[src/rtl/gpio_mmio.sv]
// GPIO peripheral: synchronized and debounced switches, LED register, sticky
// rising-edge status with interrupt enable, single-cycle request / registered read bus.
module gpio_mmio #(
   parameter logic [31:0] BASE_ADDR       = 32'hFFFF_0000,
   parameter int          DEBOUNCE_CYCLES = 4
) (
   input  logic        clk,
   input  logic        reset,
   input  logic [7:0]  switches,
   output logic [7:0]  leds,
   input  logic [31:0] addr,
   input  logic [31:0] wdata,
   input  logic        we,
   input  logic        re,
   output logic [31:0] rdata,
   output logic        rvalid,
   output logic        irq
);

   localparam logic [15:0] CNT_MAX = 16'(DEBOUNCE_CYCLES - 1);

   logic [7:0]       sync1, sync2;
   logic [7:0]       stable, stable_next;
   logic [7:0][15:0] cnt, cnt_next;
   logic [7:0]       led_r, edge_r, irq_en;
   logic [7:0]       rise, clr;
   logic             sel;
   logic [1:0]       idx;
   logic [31:0]      rd_mux;
   logic             unused_bits;

   assign sel         = (addr[31:4] == BASE_ADDR[31:4]);
   assign idx         = addr[3:2];
   assign unused_bits = ^{wdata[31:8], addr[1:0]};

   always_ff @(posedge clk or negedge reset) begin
      if (!reset) begin
         sync1 <= '0;
         sync2 <= '0;
      end else begin
         sync1 <= switches;
         sync2 <= sync1;
      end
   end

   // Any cycle where sync2 agrees with stable restarts the window.
   always_comb begin
      stable_next = stable;
      cnt_next    = '0;
      for (int i = 0; i < 8; i++) begin
         if (sync2[i] != stable[i]) begin
            if (cnt[i] == CNT_MAX) stable_next[i] = sync2[i];
            else                   cnt_next[i]    = cnt[i] + 16'd1;
         end
      end
   end

   assign rise = stable_next & ~stable;
   assign clr  = (sel && we && idx == 2'd2) ? wdata[7:0] : 8'h00;

   always_ff @(posedge clk or negedge reset) begin
      if (!reset) begin
         stable <= '0;
         cnt    <= '0;
         edge_r <= '0;
      end else begin
         stable <= stable_next;
         cnt    <= cnt_next;
         edge_r <= (edge_r & ~clr) | rise;
      end
   end

   always_ff @(posedge clk or negedge reset) begin
      if (!reset) begin
         led_r  <= '0;
         irq_en <= '0;
      end else if (sel && we) begin
         if (idx == 2'd1) led_r  <= wdata[7:0];
         if (idx == 2'd3) irq_en <= wdata[7:0];
      end
   end

   always_comb begin
      rd_mux = '0;
      case (idx)
         2'd0:    rd_mux = {24'h0, stable};
         2'd1:    rd_mux = {24'h0, led_r};
         2'd2:    rd_mux = {24'h0, edge_r};
         default: rd_mux = {24'h0, irq_en};
      endcase
   end

   // Read mux sees pre-edge register values, so a same-cycle write reads old data.
   always_ff @(posedge clk or negedge reset) begin
      if (!reset) begin
         rdata  <= '0;
         rvalid <= 1'b0;
      end else begin
         rvalid <= re;
         if (re) rdata <= sel ? rd_mux : 32'h0;
      end
   end

   assign leds = led_r;
   assign irq  = |(edge_r & irq_en);

endmodule

[config.mk]
export PLATFORM = asap7
export DESIGN_NAME = gpio_mmio
export DESIGN_NICKNAME = d
export VERILOG_FILES = /design/src/rtl/gpio_mmio.sv
export SDC_FILE = /design/constraint.sdc
export NUM_CORES = 1
export LEC_CHECK = 0
export BUFFER_PORTS_ARGS = -buffer_cell BUFx4_ASAP7_75t_R
export CAP_MARGIN = 20
export CORE_ASPECT_RATIO = 0.7
export CORE_UTILIZATION = 40
export CORNER = BC
export DETAILED_ROUTE_END_ITERATION = 7
export PLACE_DENSITY_LB_ADDON = 0.08
export SLEW_MARGIN = 20
export SYNTH_ARGS = -nofsm -noshare
export SYNTH_HDL_FRONTEND = slang
export SYNTH_SLANG_ARGS = --single-unit
[constraint.sdc]
# times in ps, capacitances in fF
create_clock -name clk -period 480 [get_ports clk]
set_clock_uncertainty 10 [all_clocks]
set_input_delay 72 -clock clk [delete_from_list [all_inputs] [get_ports clk]]
set_output_delay 72 -clock clk [all_outputs]
set_load 5 [all_outputs]
# After elaboration in Yosys (flattened, before gate mapping)
# Index checks and enable logic that the tools add are counted.
[classes] addsub=8 n_mul=0 n_div=0 order_cmp=0 eq_ne=20 shifts=0 n_mux=35 bitwise_logic=6 reduce_logical=6
[ops] operator="2-to-1 mux 16 bit" count=16
[ops] operator="adder 16 x 1 -> 16 bit, second input constant" count=8
[ops] operator="== test 16 x 2 -> 1 bit, second input constant" count=8
[ops] operator="== test 28 bit, second input constant" count=1
[ops] operator="AND 8 bit" count=3
[ops] operator="case mux 8 bit (3 select lines)" count=1
[ops] operator="2-to-1 mux 1 bit" count=16
[ops] operator="2-to-1 mux 8 bit" count=2
[ops] operator="inverter 8 bit" count=2
[ops] operator="!= test 1 bit" count=8
[ops] operator="OR 8 bit" count=1
[ops] operator="OR reduction 8 bit" count=1
[ops] operator="== test 2 bit, second input constant" count=2
[ops] operator="AND reduction 2 bit" count=2
[ops] operator="== test 2 x 1 -> 1 bit, second input constant" count=1
[ops] operator="logical AND 1 bit" count=2
[ops] operator="zero test 2 bit" count=1
[word_totals] reg_bits=209 latch_bits=0 ramBits=0 romBits=0 input_bits=76 word_cells=91 n_memories=0

# Longest topological paths before layout
# Gate-level depths: netlist of run 1.
[logic_depth] word_depth=7 depth_mapped=6 mapped_depth_nobuf=5

# Worst setup path before layout of run 1
# No wires, ideal clock.
[synth_timing] path_kind="input port to flip-flop" start="in addr[13]" end="reg led_r[5], in the netlist leds[5]" arrival_time_ps=246.6 required_ps=464.6 slack_ps=218.1 cell_stages=6 cell_sequence="OR4x1 -> OR5x1 -> OR5x1 -> BUFx3 -> OR4x2 -> AO21x2"
[synth_via] elab_chain_cells=3
[synth_rtl] item="start: declaration" line_no="11" text="input logic [31:0] addr,"
[synth_rtl] item="== test 28 bit" line_no="32" text="assign sel = (addr[31:4] == BASE_ADDR[31:4]);"
[synth_rtl] item="logical AND 1 bit" line_no="77" text="end else if (sel && we) begin"
[synth_rtl] item="AND reduction 2 bit (no source line)"
[synth_rtl] item="end signal: assignment" line_no="78" text="if (idx == 2'd1) led_r <= wdata[7:0];"
[synth_rtl] item="end: declaration" line_no="25" text="logic [7:0] led_r, edge_r, irq_en;"
# No other way between the ends.
# A chain may end at the register's enable or synchronous reset.

==> report_table.html, run 1 <==
<table>
<tr><th>Metric</th><th>Value</th></tr>
<tr><th colspan="2">Pwr</th></tr>
<tr><td>Reg power frac</td><td>34.6%</td></tr>
<tr><td>Power spent charging and discharging nets</td><td>0.4882 mW</td></tr>
<tr><td>Clock Power Share</td><td>43.4%</td></tr>
<tr><td>Combinational cell fraction of total power</td><td>22.1%</td></tr>
<tr><td>Peak ir drop on the vdd network</td><td>5.528 mV</td></tr>
<tr><td>Net switching fraction of the power</td><td>33.25%</td></tr>
<tr><td>Ratio of total power to cell area</td><td>9468 nW/um2</td></tr>
<tr><td>Internal power summed over all cells</td><td>0.9799 mW</td></tr>
<tr><td>Post-route total power</td><td>1.468 mW</td></tr>
<tr><td>Leakage power of the design</td><td>73.34 nW</td></tr>
<tr><th colspan="2">Synth</th></tr>
<tr><td>Synth area leader</td><td>DFFASRHQNx1</td></tr>
<tr><td>Simple logic cell fraction of the synthesized area</td><td>27.99%</td></tr>
<tr><td>Total number of yosys warnings</td><td>1</td></tr>
<tr><td>Fraction of post-synthesis cell area in the top cell type by area</td><td>53.29%</td></tr>
<tr><td>Netlist cell types</td><td>29</td></tr>
<tr><td>Most frequently used flop master after synthesis</td><td>DFFASRHQNx1</td></tr>
<tr><td>Sequential share of the synthesized area</td><td>53.29%</td></tr>
<tr><td>Flops &amp; latches, synth</td><td>185</td></tr>
<tr><td>Combinational family with the most area after synthesis</td><td>simple AND/OR/NAND/NOR gates</td></tr>
<tr><td>Most common cell in the netlist</td><td>DFFASRHQNx1</td></tr>
<tr><td>Adder and majority gate portion of the synthesized area</td><td>0%</td></tr>
<tr><td>Post-synthesis instance total</td><td>846</td></tr>
<tr><td>Area fraction in compound gates after synthesis</td><td>9.185%</td></tr>
<tr><td>Synthesized area divided by synthesized cell count</td><td>0.1556 um2</td></tr>
<tr><td>Share of synthesized registers carrying an async set or reset</td><td>100.0%</td></tr>
<tr><td>Netlist Area Pre-Place</td><td>131.6 um2</td></tr>
<tr><td>Commonest cells post-synth</td><td>DFFASRHQNx1, AND3x1, NAND2x1</td></tr>
<tr><td>Xor-xnor portion of the synthesized cell area</td><td>4.509%</td></tr>
<tr><td>Top post-synthesis cells by area</td><td>DFFASRHQNx1, AND3x1, NAND2x1, XOR2x2, OAI21x1</td></tr>
<tr><th colspan="2">CTS</th></tr>
<tr><td>CTS H-tree lvls</td><td>4</td></tr>
<tr><td>Clock tree from TritonCTS</td><td>done</td></tr>
<tr><td>Insertion delay of the later-clocked pin in the worst-skew pair</td><td>61 ps</td></tr>
<tr><td>Setup Buffers After CTS</td><td>0</td></tr>
<tr><td>Buffer cell driving the clock tree root</td><td>BUFx8</td></tr>
<tr><td>Clock sinks</td><td>185</td></tr>
<tr><td>Clock slew at reported path FFs</td><td>13 ps</td></tr>
<tr><td>Buffer depth of the longest clock path</td><td>2</td></tr>
<tr><td>CTS buffer count</td><td>17</td></tr>
<tr><th colspan="2">Drt</th></tr>
<tr><td>M4 Routed Length</td><td>183 um</td></tr>
<tr><td>DRC violation count after routing</td><td>0</td></tr>
<tr><td>Total vias in the final route</td><td>8804</td></tr>
<tr><td>Antenna-violating nets left</td><td>0</td></tr>
<tr><td>Via count normalized by instance count</td><td>7.193</td></tr>
<tr><td>DR pass1 iterations</td><td>4</td></tr>
<tr><td>Wl on M2</td><td>1050 um</td></tr>
<tr><td>Routed WL</td><td>2464 um</td></tr>
<tr><td>Initial DRC count</td><td>240</td></tr>
<tr><td>Routed wire length on M3</td><td>1116 um</td></tr>
<tr><td>Post-DR wirelength/cell</td><td>2.013 um</td></tr>
<tr><th colspan="2">Floorplanning</th></tr>
<tr><td>Floorplan core area</td><td>320.8 um2</td></tr>
<tr><td>Core Rows</td><td>55</td></tr>
<tr><td>Die span in y</td><td>17.18 um</td></tr>
<tr><td>Horizontal die dimension</td><td>23.68 um</td></tr>
<tr><td>Effective utilization at floorplan</td><td>41.03%</td></tr>
<tr><td>I/O pin count</td><td>118</td></tr>
<tr><td>Die area</td><td>406.7 um2</td></tr>
<tr><th colspan="2">Worst setup path</th></tr>
<tr><td>CP Class</td><td>reg -&gt; reg</td></tr>
<tr><td>Maximum fanout encountered on the critical timing path</td><td>8</td></tr>
<tr><td>Critical path capture point type</td><td>flop</td></tr>
<tr><td>Worst Setup Start Kind</td><td>flop</td></tr>
<tr><td>Signal arrival time at the worst endpoint</td><td>300 ps</td></tr>
<tr><td>Cell at the slowest stage of the critical path</td><td>DFFASRHQNx1</td></tr>
<tr><td>List of cells traversed by the critical path</td><td>OR5x1 -&gt; OR5x1 -&gt; OR3x1 -&gt; XOR2x2 -&gt; AND2x2</td></tr>
<tr><td>Worst stage delay on the critical path</td><td>56 ps</td></tr>
<tr><td>CP Data Required Time</td><td>514 ps</td></tr>
<tr><td>Most Frequent Cell on Critical Path</td><td>OR5x1</td></tr>
<tr><th colspan="2">Run</th></tr>
<tr><td>Max-cap violation count</td><td>0</td></tr>
<tr><th colspan="2">STA</th></tr>
<tr><td>Measured slew at the worst slew-check pin</td><td>160.6 ps</td></tr>
<tr><td>Slew HR</td><td>49.83%</td></tr>
<tr><td>Peak Freq</td><td>3.754 GHz</td></tr>
<tr><td>Final critical path time including I/O delays and setup</td><td>266.4 ps</td></tr>
<tr><td>Fin crit share</td><td>55.50%</td></tr>
<tr><td>Final Hold Fails</td><td>0</td></tr>
<tr><td>Finish-stage setup viols</td><td>0</td></tr>
<tr><td>Sum of negative setup slack</td><td>0 ps</td></tr>
<tr><td>Setup repair after global routing missed its margin</td><td>no</td></tr>
<tr><td>Max-slew violation total from the final report</td><td>0</td></tr>
<tr><th colspan="2">Status</th></tr>
<tr><td>Outcome</td><td>finished clean</td></tr>
<tr><th colspan="2">Place</th></tr>
<tr><td>Dpl cells</td><td>1190</td></tr>
<tr><td>Final HPWL from detailed placement</td><td>1749 um</td></tr>
<tr><td>Final weighted congestion of routability-driven global placement</td><td>0.5493</td></tr>
<tr><td>Count of port buffers added during placement</td><td>67</td></tr>
<tr><th colspan="2">Global route</th></tr>
<tr><td>Overflow left after global routing</td><td>0</td></tr>
<tr><td>Global-route wire length before repair</td><td>3936 um</td></tr>
<tr><td>Overall global routing resource usage</td><td>7.464%</td></tr>
<tr><td>Number of global-route vias before repair</td><td>7808</td></tr>
<tr><td>Pin count of the biggest net entering global routing</td><td>75</td></tr>
<tr><th colspan="2">Final layout</th></tr>
<tr><td>Share of layout cells above drive strength 1</td><td>22.35%</td></tr>
<tr><td>Share of the core filled with cells</td><td>48.35%</td></tr>
<tr><td>Syn-to-layout area delta</td><td>17.84%</td></tr>
<tr><td>Fin nets</td><td>1177</td></tr>
<tr><td>N_diodes</td><td>0</td></tr>
<tr><td>Filler-free cell count of the finished design</td><td>1224</td></tr>
<tr><th colspan="2">Worst hold path</th></tr>
<tr><td>Tightest Hold Check Type</td><td>in -&gt; reg</td></tr>
</table>
-- final timing paths --
check	start	endpoint	slack [ps]	cells after the start
max in group asynchronous	reset	sync1[2]$_DFF_PN0_	325	2
max	cnt[33]$_DFF_PN0_	cnt[46]$_DFF_PN0_	214	5
min	switches[4]	sync1[4]$_DFF_PN0_	5	1
min in group asynchronous	reset	cnt[76]$_DFF_PN0_	13	1
max reg2reg	cnt[33]$_DFF_PN0_	cnt[46]$_DFF_PN0_	214	5
min reg2reg	sync1[1]$_DFF_PN0_	sync2[1]$_DFF_PN0_	18	1
-- layout make-up --
type | instances | area (um2)
inverter | 77 | 3.368
tie | 209 | 9.142
multi-input combinational | 540 | 54.85
timing repair buffer | 71 | 7.217
fill | 1713 | 165.7
clock buffer | 23 | 6.430
sequential | 185 | 70.13
clock inverter | 9 | 0.7290
tap | 110 | 3.208
-- logic make-up (layout without fill, tap and decap cells) --
logic type / count (synthesis) / count (layout)
other: 2 / 209
XOR/XNOR: 37 / 37
AO/OA/AOI/OAI: 108 / 108
flip-flops: 185 / 185
buffers and inverters: 119 / 180
AND/OR/NAND/NOR: 395 / 395
-- cells in the final DEF, fill, tap and decap left out, drive strengths merged, types with 24 or more instances in the layout --
master     instances
DFFASRHQN        185
OR4               28
TIEHI            185
AND3              91
XOR2              37
OR3               36
TIELO             24
AND2              39
OR2               25
BUF               94
AO21              25
OR5               27
OAI21             35
NAND2             88
INV               86
-- power by group through the flow --
stage               registers, mW  logic (mW)  clock network, mW
floorplan                   0.508       0.282                  0
global placement            0.516       0.323                  0
detailed placement          0.516       0.324                  0
CTS                         0.508       0.325              0.646
global route                0.512       0.341              0.666
finish                      0.507       0.324              0.636
-- metal layers --
layer | up-vias | part of all wire (%) | global-route usage (%)
M4 | 109 | 7.4 | 2.266
M5 | 0 | 4.6 | 2.741
M7 | - | 0 | 0
M2 | 5028 | 43 | 19.22
M6 | 0 | 0 | 0
M1 | 3253 | - | -
M3 | 414 | 45 | 12.94
-- flip-flops by register name (all words and copies together), names as in the netlist --
name,cells
stable,8
sync2,8
edge_r,8
rvalid,1
sync1,8
rdata,8
leds,8
irq_en,8
cnt,128
-- through the flow --
step                hold slack [ps]  cell area [um2]  setup slack (ps)
finish                        4.502            155.1             213.6
global route                0.02418            155.1             207.3
CTS                         0.05974            155.1             213.1
detailed placement            21.46            147.8             179.3
global placement              21.21            147.8             180.6
floorplan                     20.83            140.7             218.1
-- timing repair --
| action | 4_1_cts | 5_1_grt |
|---|---|---|
| gates resized for setup | 0 | 0 |
| hold buffers | 2 | 0 |
| endpoints found under the setup margin | 0 | 0 |
| endpoints found under the hold margin | 2 | 0 |
-- worst max-delay path, delay by kind of cell, from the launching register on --
family,cells,cell delay (ps)
xor+xnor,1,29
simple gates,4,154
flops,1,56
(Power assumes the default switching activity.)
==> run 2, diff against run 1 <==
--- a/config.mk
+++ b/config.mk
@@ -5,6 +5,7 @@
 export SDC_FILE = /design/constraint.sdc
 export NUM_CORES = 1
 export LEC_CHECK = 0
+export ABC_AREA = 1
 export BUFFER_PORTS_ARGS = -buffer_cell BUFx4_ASAP7_75t_R
 export CAP_MARGIN = 20
 export CORE_ASPECT_RATIO = 0.7
==> constraint.sdc (replaced) <==
# times in ps, capacitances in fF
create_clock -name clk -period 280 [get_ports clk]
set_clock_uncertainty 10 [all_clocks]
set_input_delay 42 -clock clk [delete_from_list [all_inputs] [get_ports clk]]
set_output_delay 42 -clock clk [all_outputs]
set_load 5 [all_outputs]
==> report_table.html, run 2 <==
<table>
<tr><th>Metric</th><th>Value</th></tr>
<tr><th colspan="2">Status</th></tr>
<tr><td>Outcome</td><td>finished clean</td></tr>
<tr><th colspan="2">Place</th></tr>
<tr><td>Final weighted congestion of routability-driven global placement</td><td>0.5616</td></tr>
<tr><td>Area after DPL</td><td>163.8 um2</td></tr>
<tr><td>Count of port buffers added during placement</td><td>67</td></tr>
<tr><td>Final HPWL from detailed placement</td><td>1977 um</td></tr>
<tr><th colspan="2">Pwr</th></tr>
<tr><td>Net switching fraction of the power</td><td>35.19%</td></tr>
<tr><td>Internal power summed over all cells</td><td>1.714 mW</td></tr>
<tr><td>Reg power frac</td><td>32.1%</td></tr>
<tr><td>Clock Power Share</td><td>41.4%</td></tr>
<tr><td>Peak ir drop on the vdd network</td><td>4.858 mV</td></tr>
<tr><td>Ratio of total power to cell area</td><td>15230 nW/um2</td></tr>
<tr><td>Post-route total power</td><td>2.645 mW</td></tr>
<tr><td>Leakage power of the design</td><td>83.62 nW</td></tr>
<tr><td>Combinational cell fraction of total power</td><td>26.5%</td></tr>
<tr><td>Power spent charging and discharging nets</td><td>0.9308 mW</td></tr>
<tr><th colspan="2">Drt</th></tr>
<tr><td>Total vias in the final route</td><td>9413</td></tr>
<tr><td>Post-DR wirelength/cell</td><td>1.766 um</td></tr>
<tr><td>Via count normalized by instance count</td><td>6.399</td></tr>
<tr><td>DR pass1 iterations</td><td>3</td></tr>
<tr><td>Initial DRC count</td><td>249</td></tr>
<tr><td>Antenna-violating nets left</td><td>0</td></tr>
<tr><td>DRC violation count after routing</td><td>0</td></tr>
<tr><td>Routed WL</td><td>2598 um</td></tr>
<tr><th colspan="2">Worst setup path</th></tr>
<tr><td>Signal arrival time at the worst endpoint</td><td>182 ps</td></tr>
<tr><td>Worst Setup Start Kind</td><td>flop</td></tr>
<tr><td>Critical path capture point type</td><td>primary output</td></tr>
<tr><td>Slack of the worst reg-to-reg path</td><td>54 ps</td></tr>
<tr><td>CP Data Required Time</td><td>228 ps</td></tr>
<tr><td>CP Class</td><td>reg -&gt; out</td></tr>
<tr><td>Maximum fanout encountered on the critical timing path</td><td>3</td></tr>
<tr><th colspan="2">Final layout</th></tr>
<tr><td>Largest register by flop count</td><td>cnt</td></tr>
<tr><td>Syn-to-layout area delta</td><td>18.72%</td></tr>
<tr><td>Final Instance Area</td><td>173.7 um2</td></tr>
<tr><td>Fin nets</td><td>1418</td></tr>
<tr><td>Commonest cells after routing, fill and taps aside</td><td>DFFASRHQNx1, TIEHIx1, INVx1</td></tr>
<tr><td>Share of layout cells above drive strength 1</td><td>16.46%</td></tr>
<tr><td>Flip-flop count of the largest register, all copies and words added</td><td>128</td></tr>
<tr><td>N_diodes</td><td>0</td></tr>
<tr><td>Total of fill cells in the finished design</td><td>1906</td></tr>
<tr><th colspan="2">Synth</th></tr>
<tr><td>Synthesized area divided by synthesized cell count</td><td>0.1412 um2</td></tr>
<tr><td>Post-synthesis instance total</td><td>1036</td></tr>
<tr><td>Most common cell in the netlist</td><td>DFFASRHQNx1</td></tr>
<tr><td>Flops &amp; latches, synth</td><td>185</td></tr>
<tr><td>Most frequently used flop master after synthesis</td><td>DFFASRHQNx1</td></tr>
<tr><td>Total number of yosys warnings</td><td>1</td></tr>
<tr><td>Synth area leader</td><td>DFFASRHQNx1</td></tr>
<tr><td>Netlist cell types</td><td>35</td></tr>
<tr><td>Netlist Area Pre-Place</td><td>146.3 um2</td></tr>
<tr><td>Top post-synthesis cells by area</td><td>DFFASRHQNx1, NAND2x1, NOR2x1, AND3x1, INVx1</td></tr>
<tr><td>Commonest cells post-synth</td><td>DFFASRHQNx1, INVx1, NAND2x1</td></tr>
<tr><td>Share of synthesized registers carrying an async set or reset</td><td>100.0%</td></tr>
<tr><td>Sequential share of the synthesized area</td><td>47.93%</td></tr>
<tr><td>Fraction of post-synthesis cell area in the top cell type by area</td><td>47.93%</td></tr>
<tr><th colspan="2">Global route</th></tr>
<tr><td>Global-route wire length before repair</td><td>4224 um</td></tr>
<tr><td>Overall global routing resource usage</td><td>7.330%</td></tr>
<tr><td>Number of global-route vias before repair</td><td>8589</td></tr>
<tr><td>Overflow left after global routing</td><td>0</td></tr>
<tr><td>Pin count of the biggest net entering global routing</td><td>63</td></tr>
<tr><th colspan="2">STA</th></tr>
<tr><td>Final-layout worst hold slack</td><td>1.072 ps</td></tr>
<tr><td>Measured slew at the worst slew-check pin</td><td>123.4 ps</td></tr>
<tr><td>Fin crit share</td><td>83.49%</td></tr>
<tr><td>Final Hold Fails</td><td>0</td></tr>
<tr><td>Final critical path time including I/O delays and setup</td><td>233.8 ps</td></tr>
<tr><td>Sum of negative setup slack</td><td>0 ps</td></tr>
<tr><td>Finish-stage setup viols</td><td>0</td></tr>
<tr><td>Max-slew violation total from the final report</td><td>0</td></tr>
<tr><td>Setup repair after global routing missed its margin</td><td>no</td></tr>
<tr><td>Peak Freq</td><td>4.278 GHz</td></tr>
<tr><td>Slew HR</td><td>61.45%</td></tr>
<tr><th colspan="2">Floorplanning</th></tr>
<tr><td>Floorplan core area</td><td>356.9 um2</td></tr>
<tr><td>Die area</td><td>447.5 um2</td></tr>
<tr><td>Die span in y</td><td>18.00 um</td></tr>
<tr><td>I/O pin count</td><td>118</td></tr>
<tr><td>Horizontal die dimension</td><td>24.86 um</td></tr>
<tr><td>Core Rows</td><td>58</td></tr>
<tr><td>Effective utilization at floorplan</td><td>41.00%</td></tr>
<tr><th colspan="2">CTS</th></tr>
<tr><td>Buffer cell driving the clock tree root</td><td>BUFx8</td></tr>
<tr><td># resized after CTS</td><td>0</td></tr>
<tr><td>Clock slew at reported path FFs</td><td>11 ps</td></tr>
<tr><td>CTS buffer count</td><td>17</td></tr>
<tr><td>Clock sinks</td><td>185</td></tr>
<tr><td>CTS H-tree lvls</td><td>4</td></tr>
<tr><td>Clock tree from TritonCTS</td><td>done</td></tr>
<tr><td>Buffer depth of the longest clock path</td><td>2</td></tr>
<tr><td>Insertion delay of the later-clocked pin in the worst-skew pair</td><td>63 ps</td></tr>
<tr><td>Setup Buffers After CTS</td><td>0</td></tr>
<tr><td># hold bufs at CTS</td><td>36</td></tr>
<tr><th colspan="2">Worst hold path</th></tr>
<tr><td>Tightest Hold Check Type</td><td>in -&gt; async</td></tr>
<tr><th colspan="2">Run</th></tr>
<tr><td>Max-cap violation count</td><td>0</td></tr>
</table>
[run 2: changes by cell type in the layout (fill, tap and decap cells not counted), moves of 27 or more]
cell,before,now
INVx1,77,177
AOI21x1,1,31
NOR2x1,16,113
NAND2x1,88,145
OR3x1,36,1
BUFx2,3,38
XOR2x2,37,3
OR5x1,27,0
[run 2: cell families (layout without fill, tap and decap cells)]
group,after synthesis,in the layout,share of synthesized area [%]
compound gates,147,147,11.57
xor+xnor,11,11,1.206
buf+inv,209,321,7.015
flops,185,185,47.93
other cells,2,209,0.05979
simple gates,482,482,32.22
[run 2: area by class of cell]
class / instances / area [um2] / area share [%]
Tap cell: 116 / 3.383 / 1.947
Clock buffer: 24 / 6.488 / 3.735
Inverter: 179 / 7.859 / 4.524
Sequential cell: 185 / 70.13 / 40.37
Timing Repair Buffer: 110 / 10.18 / 5.859
Clock inverter: 8 / 0.6998 / 0.4029
Multi-Input combinational cell: 640 / 65.83 / 37.90
Tie cell: 209 / 9.142 / 5.263
[run 2: power groups by stage]
stage | sequential, mW | combinational [mW] | clock [mW]
after floorplan | 0.854 | 0.585 | 0
after global placement | 0.862 | 0.691 | 0
after detailed placement | 0.861 | 0.694 | 0
after CTS | 0.849 | 0.706 | 1.11
after global routing | 0.853 | 0.743 | 1.14
final | 0.848 | 0.702 | 1.09
[run 2: path summary, 6_finish.rpt]
path | end | startpoint | cells after the start
setup / recovery | irq | irq_en[4]$_DFFE_PN0P_ | 3
hold / removal | cnt[75]$_DFF_PN0_ | reset | 3
setup reg to reg | cnt[104]$_DFF_PN0_ | cnt[96]$_DFF_PN0_ | 8
hold reg to reg | sync2[0]$_DFF_PN0_ | sync1[0]$_DFF_PN0_ | 1
max in group asynchronous | cnt[31]$_DFF_PN0_ | reset | 3
min in group clk | rdata[1]$_DFFE_PN0P_ | addr[3] | 3
[run 2: through the flow]
| stage | utilization (%) | worst slack, ps | std cells |
|---|---|---|---|
| after floorplan | - | 71.88 | 1243 |
| after global routing | 48.68 | 39.22 | 1471 |
| after detailed placement | 45.91 | 58.32 | 1402 |
| final | 48.68 | 46.24 | 1471 |
| after CTS | 48.66 | 43.27 | 1470 |
| after global placement | 45.91 | 59.47 | 1402 |
[run 2: per-layer routing]
| metal | routed length [um] | global-route usage (%) |
|---|---|---|
| M2 | 1207 | 19.32 |
| M7 | 0 | 0 |
| M3 | 1145 | 12.57 |
| M4 | 126 | 1.976 |
| M5 | 118 | 2.616 |
| M6 | 0 | 0 |
[run 2: worst max-delay path, cell delays in order (launching register included)]
cell and delay [ps]:
DFFASRHQNx1 52, OAI22x1 14, OR4x1 29, BUFx4 24
==> run 3, diff against run 2 <==
==> constraint.sdc (replaced) <==
# times in ps, capacitances in fF
create_clock -name clk -period 238 [get_ports clk]
set_clock_uncertainty 10 [all_clocks]
set_input_delay 35.7 -clock clk [delete_from_list [all_inputs] [get_ports clk]]
set_output_delay 35.7 -clock clk [all_outputs]
set_load 5 [all_outputs]
==> report_table.html, run 3 (synthesized netlist as in run 2, its figures left out) <==
<table>
<tr><th>Metric</th><th>Value</th></tr>
<tr><th colspan="2">Status</th></tr>
<tr><td>Outcome</td><td>finished clean</td></tr>
<tr><th colspan="2">Global route</th></tr>
<tr><td>Overall global routing resource usage</td><td>7.495%</td></tr>
<tr><td>Overflow left after global routing</td><td>0</td></tr>
<tr><td>Global-route wire length before repair</td><td>4285 um</td></tr>
<tr><td>Number of global-route vias before repair</td><td>8786</td></tr>
<tr><td>Pin count of the biggest net entering global routing</td><td>43</td></tr>
<tr><th colspan="2">STA</th></tr>
<tr><td>Measured slew at the worst slew-check pin</td><td>119.8 ps</td></tr>
<tr><td>Max-slew violation total from the final report</td><td>0</td></tr>
<tr><td>Final Hold Fails</td><td>0</td></tr>
<tr><td>Fin crit share</td><td>96.51%</td></tr>
<tr><td>Slew HR</td><td>62.55%</td></tr>
<tr><td>Final-layout worst hold slack</td><td>3.931 ps</td></tr>
<tr><td>Setup repair after global routing missed its margin</td><td>no</td></tr>
<tr><td>Finish-stage setup viols</td><td>0</td></tr>
<tr><td>Final critical path time including I/O delays and setup</td><td>229.7 ps</td></tr>
<tr><td>Peak Freq</td><td>4.354 GHz</td></tr>
<tr><td>Sum of negative setup slack</td><td>0 ps</td></tr>
<tr><th colspan="2">CTS</th></tr>
<tr><td>CTS H-tree lvls</td><td>4</td></tr>
<tr><td>Clock sinks</td><td>185</td></tr>
<tr><td>Insertion delay of the later-clocked pin in the worst-skew pair</td><td>61 ps</td></tr>
<tr><td>Setup Buffers After CTS</td><td>0</td></tr>
<tr><td># resized after CTS</td><td>0</td></tr>
<tr><td># hold bufs at CTS</td><td>49</td></tr>
<tr><td>Clock tree from TritonCTS</td><td>done</td></tr>
<tr><td>Buffer cell driving the clock tree root</td><td>BUFx8</td></tr>
<tr><td>Clock slew at reported path FFs</td><td>11 ps</td></tr>
<tr><td>Buffer depth of the longest clock path</td><td>2</td></tr>
<tr><td>CTS buffer count</td><td>17</td></tr>
<tr><th colspan="2">Worst hold path</th></tr>
<tr><td>Tightest Hold Check Type</td><td>in -&gt; reg</td></tr>
<tr><td>Hold-critical path depth</td><td>5</td></tr>
<tr><th colspan="2">Worst setup path</th></tr>
<tr><td>Worst Setup Start Kind</td><td>flop</td></tr>
<tr><td>Maximum fanout encountered on the critical timing path</td><td>3</td></tr>
<tr><td>Cell at the slowest stage of the critical path</td><td>DFFASRHQNx1</td></tr>
<tr><td>Critical path capture point type</td><td>primary output</td></tr>
<tr><td>Signal arrival time at the worst endpoint</td><td>184 ps</td></tr>
<tr><td>Worst stage delay on the critical path</td><td>52 ps</td></tr>
<tr><td>Number of cells on the worst reg-to-reg path</td><td>8</td></tr>
<tr><td>List of cells traversed by the critical path</td><td>OAI22x1 -&gt; OR4x1 -&gt; BUFx4</td></tr>
<tr><td>Slack of the worst reg-to-reg path</td><td>21 ps</td></tr>
<tr><td>CP Data Required Time</td><td>192 ps</td></tr>
<tr><td>Largest delay contributor family on the critical path</td><td>flip-flops</td></tr>
<tr><td>Number of stages on the worst setup path</td><td>3</td></tr>
<tr><td>Number of buffers and inverters on the critical path</td><td>1</td></tr>
<tr><td>CP Class</td><td>reg -&gt; out</td></tr>
<tr><th colspan="2">Pwr</th></tr>
<tr><td>Leakage power of the design</td><td>85.78 nW</td></tr>
<tr><td>Ratio of total power to cell area</td><td>17700 nW/um2</td></tr>
<tr><td>Peak ir drop on the vdd network</td><td>8.838 mV</td></tr>
<tr><td>Post-route total power</td><td>3.111 mW</td></tr>
<tr><th colspan="2">Final layout</th></tr>
<tr><td>Flip-flop count of the largest register, all copies and words added</td><td>128</td></tr>
<tr><td>Share of layout cells above drive strength 1</td><td>17.79%</td></tr>
<tr><td>Fin nets</td><td>1441</td></tr>
<tr><td>Largest register by flop count</td><td>cnt</td></tr>
<tr><td>Syn-to-layout area delta</td><td>20.12%</td></tr>
<tr><td>N_diodes</td><td>0</td></tr>
<tr><td>Commonest cells after routing, fill and taps aside</td><td>DFFASRHQNx1, TIEHIx1, INVx1</td></tr>
<tr><th colspan="2">Drt</th></tr>
<tr><td>Total vias in the final route</td><td>9546</td></tr>
<tr><td>Antenna-violating nets left</td><td>0</td></tr>
<tr><td>DRC violation count after routing</td><td>0</td></tr>
<tr><td>Routed WL</td><td>2681 um</td></tr>
<tr><td>Via count normalized by instance count</td><td>6.394</td></tr>
<tr><td>DR pass1 iterations</td><td>4</td></tr>
<tr><td>Initial DRC count</td><td>183</td></tr>
<tr><td>Post-DR wirelength/cell</td><td>1.796 um</td></tr>
<tr><th colspan="2">Place</th></tr>
<tr><td>Count of port buffers added during placement</td><td>67</td></tr>
<tr><td>Final HPWL from detailed placement</td><td>1998 um</td></tr>
<tr><td>Final weighted congestion of routability-driven global placement</td><td>0.5560</td></tr>
<tr><th colspan="2">Floorplanning</th></tr>
<tr><td>I/O pin count</td><td>118</td></tr>
<tr><td>Die span in y</td><td>18.00 um</td></tr>
<tr><td>Die area</td><td>447.5 um2</td></tr>
<tr><td>Core Rows</td><td>58</td></tr>
<tr><td>Horizontal die dimension</td><td>24.86 um</td></tr>
<tr><td>Effective utilization at floorplan</td><td>41.00%</td></tr>
<tr><td>Floorplan core area</td><td>356.9 um2</td></tr>
<tr><th colspan="2">Run</th></tr>
<tr><td>Max-cap violation count</td><td>0</td></tr>
</table>
run 3: cell types whose count changed in the layout (fill, tap and decap cells not counted):
cell | previous run | this run
INVx3 | 3 | 5
INVx5 | 3 | 2
BUFx8 | 6 | 4
BUFx12 | 1 | 2
BUFx2 | 38 | 49
BUFx3 | 4 | 14
BUFx24 | 0 | 1
run 3: worst paths after layout:
path | start | to
worst max-delay path | irq_en[4]$_DFFE_PN0P_ | irq
worst min-delay path | wdata[5] | edge_r[5]$_DFF_PN0_
worst max register to register | cnt[115]$_DFF_PN0_ | cnt[124]$_DFF_PN0_
worst min register to register | sync1[1]$_DFF_PN0_ | sync2[1]$_DFF_PN0_
max in group asynchronous | reset | sync2[5]$_DFF_PN0_
min in group asynchronous | reset | cnt[104]$_DFF_PN0_
run 3: layout make-up:
cell class,count,area (um2)
clock buffers,22,6.299
clock inverters,9,0.7436
fillers,1949,181.1
inverters,179,7.859
multi-input cells,640,65.83
flip-flops and latches,185,70.13
well taps,116,3.383
tie cells,209,9.142
repair buffers,133,12.36
run 3: through the flow:
step / utilization [%] / area (um2) / setup WS (ps) / std cells
floorplan: - / 155.4 / 29.88 / 1243
global placement: 46.27 / 165.1 / 24.99 / 1413
detailed placement: 46.27 / 165.1 / 24.79 / 1413
CTS: 49.25 / 175.7 / 7.141 / 1493
global route: 49.25 / 175.7 / 3.373 / 1493
finish: 49.25 / 175.7 / 8.302 / 1493
run 3: per-layer routing:
| metal | wire length, um | global-route usage [%] | part of all wire (%) |
|---|---|---|---|
| M6 | 0 | 0 | 0 |
| M2 | 1215 | 19.15 | 45 |
| M7 | 0 | 0 | 0 |
| M4 | 123 | 1.985 | 4.6 |
| M3 | 1235 | 13.59 | 46 |
| M5 | 107 | 2.350 | 4.0 |
run 3: power breakdown:
| part | internal, mW | switching [mW] |
|---|---|---|
| Clock | 0.774 | 0.498 |
| Sequential | 0.901 | 0.0947 |
| Combinational | 0.338 | 0.505 |
| Total | 2.01 | 1.10 |
run 3: worst register-to-register path: stages, from the launching register on:
cell and delay [ps]:
DFFASRHQNx1 49, NOR2x1 19, NAND2x1 23, NOR3x1 23
NAND3x1 22, NOR2x1 20, NAND2x1 17, NAND2x1 9
NOR2x1 9
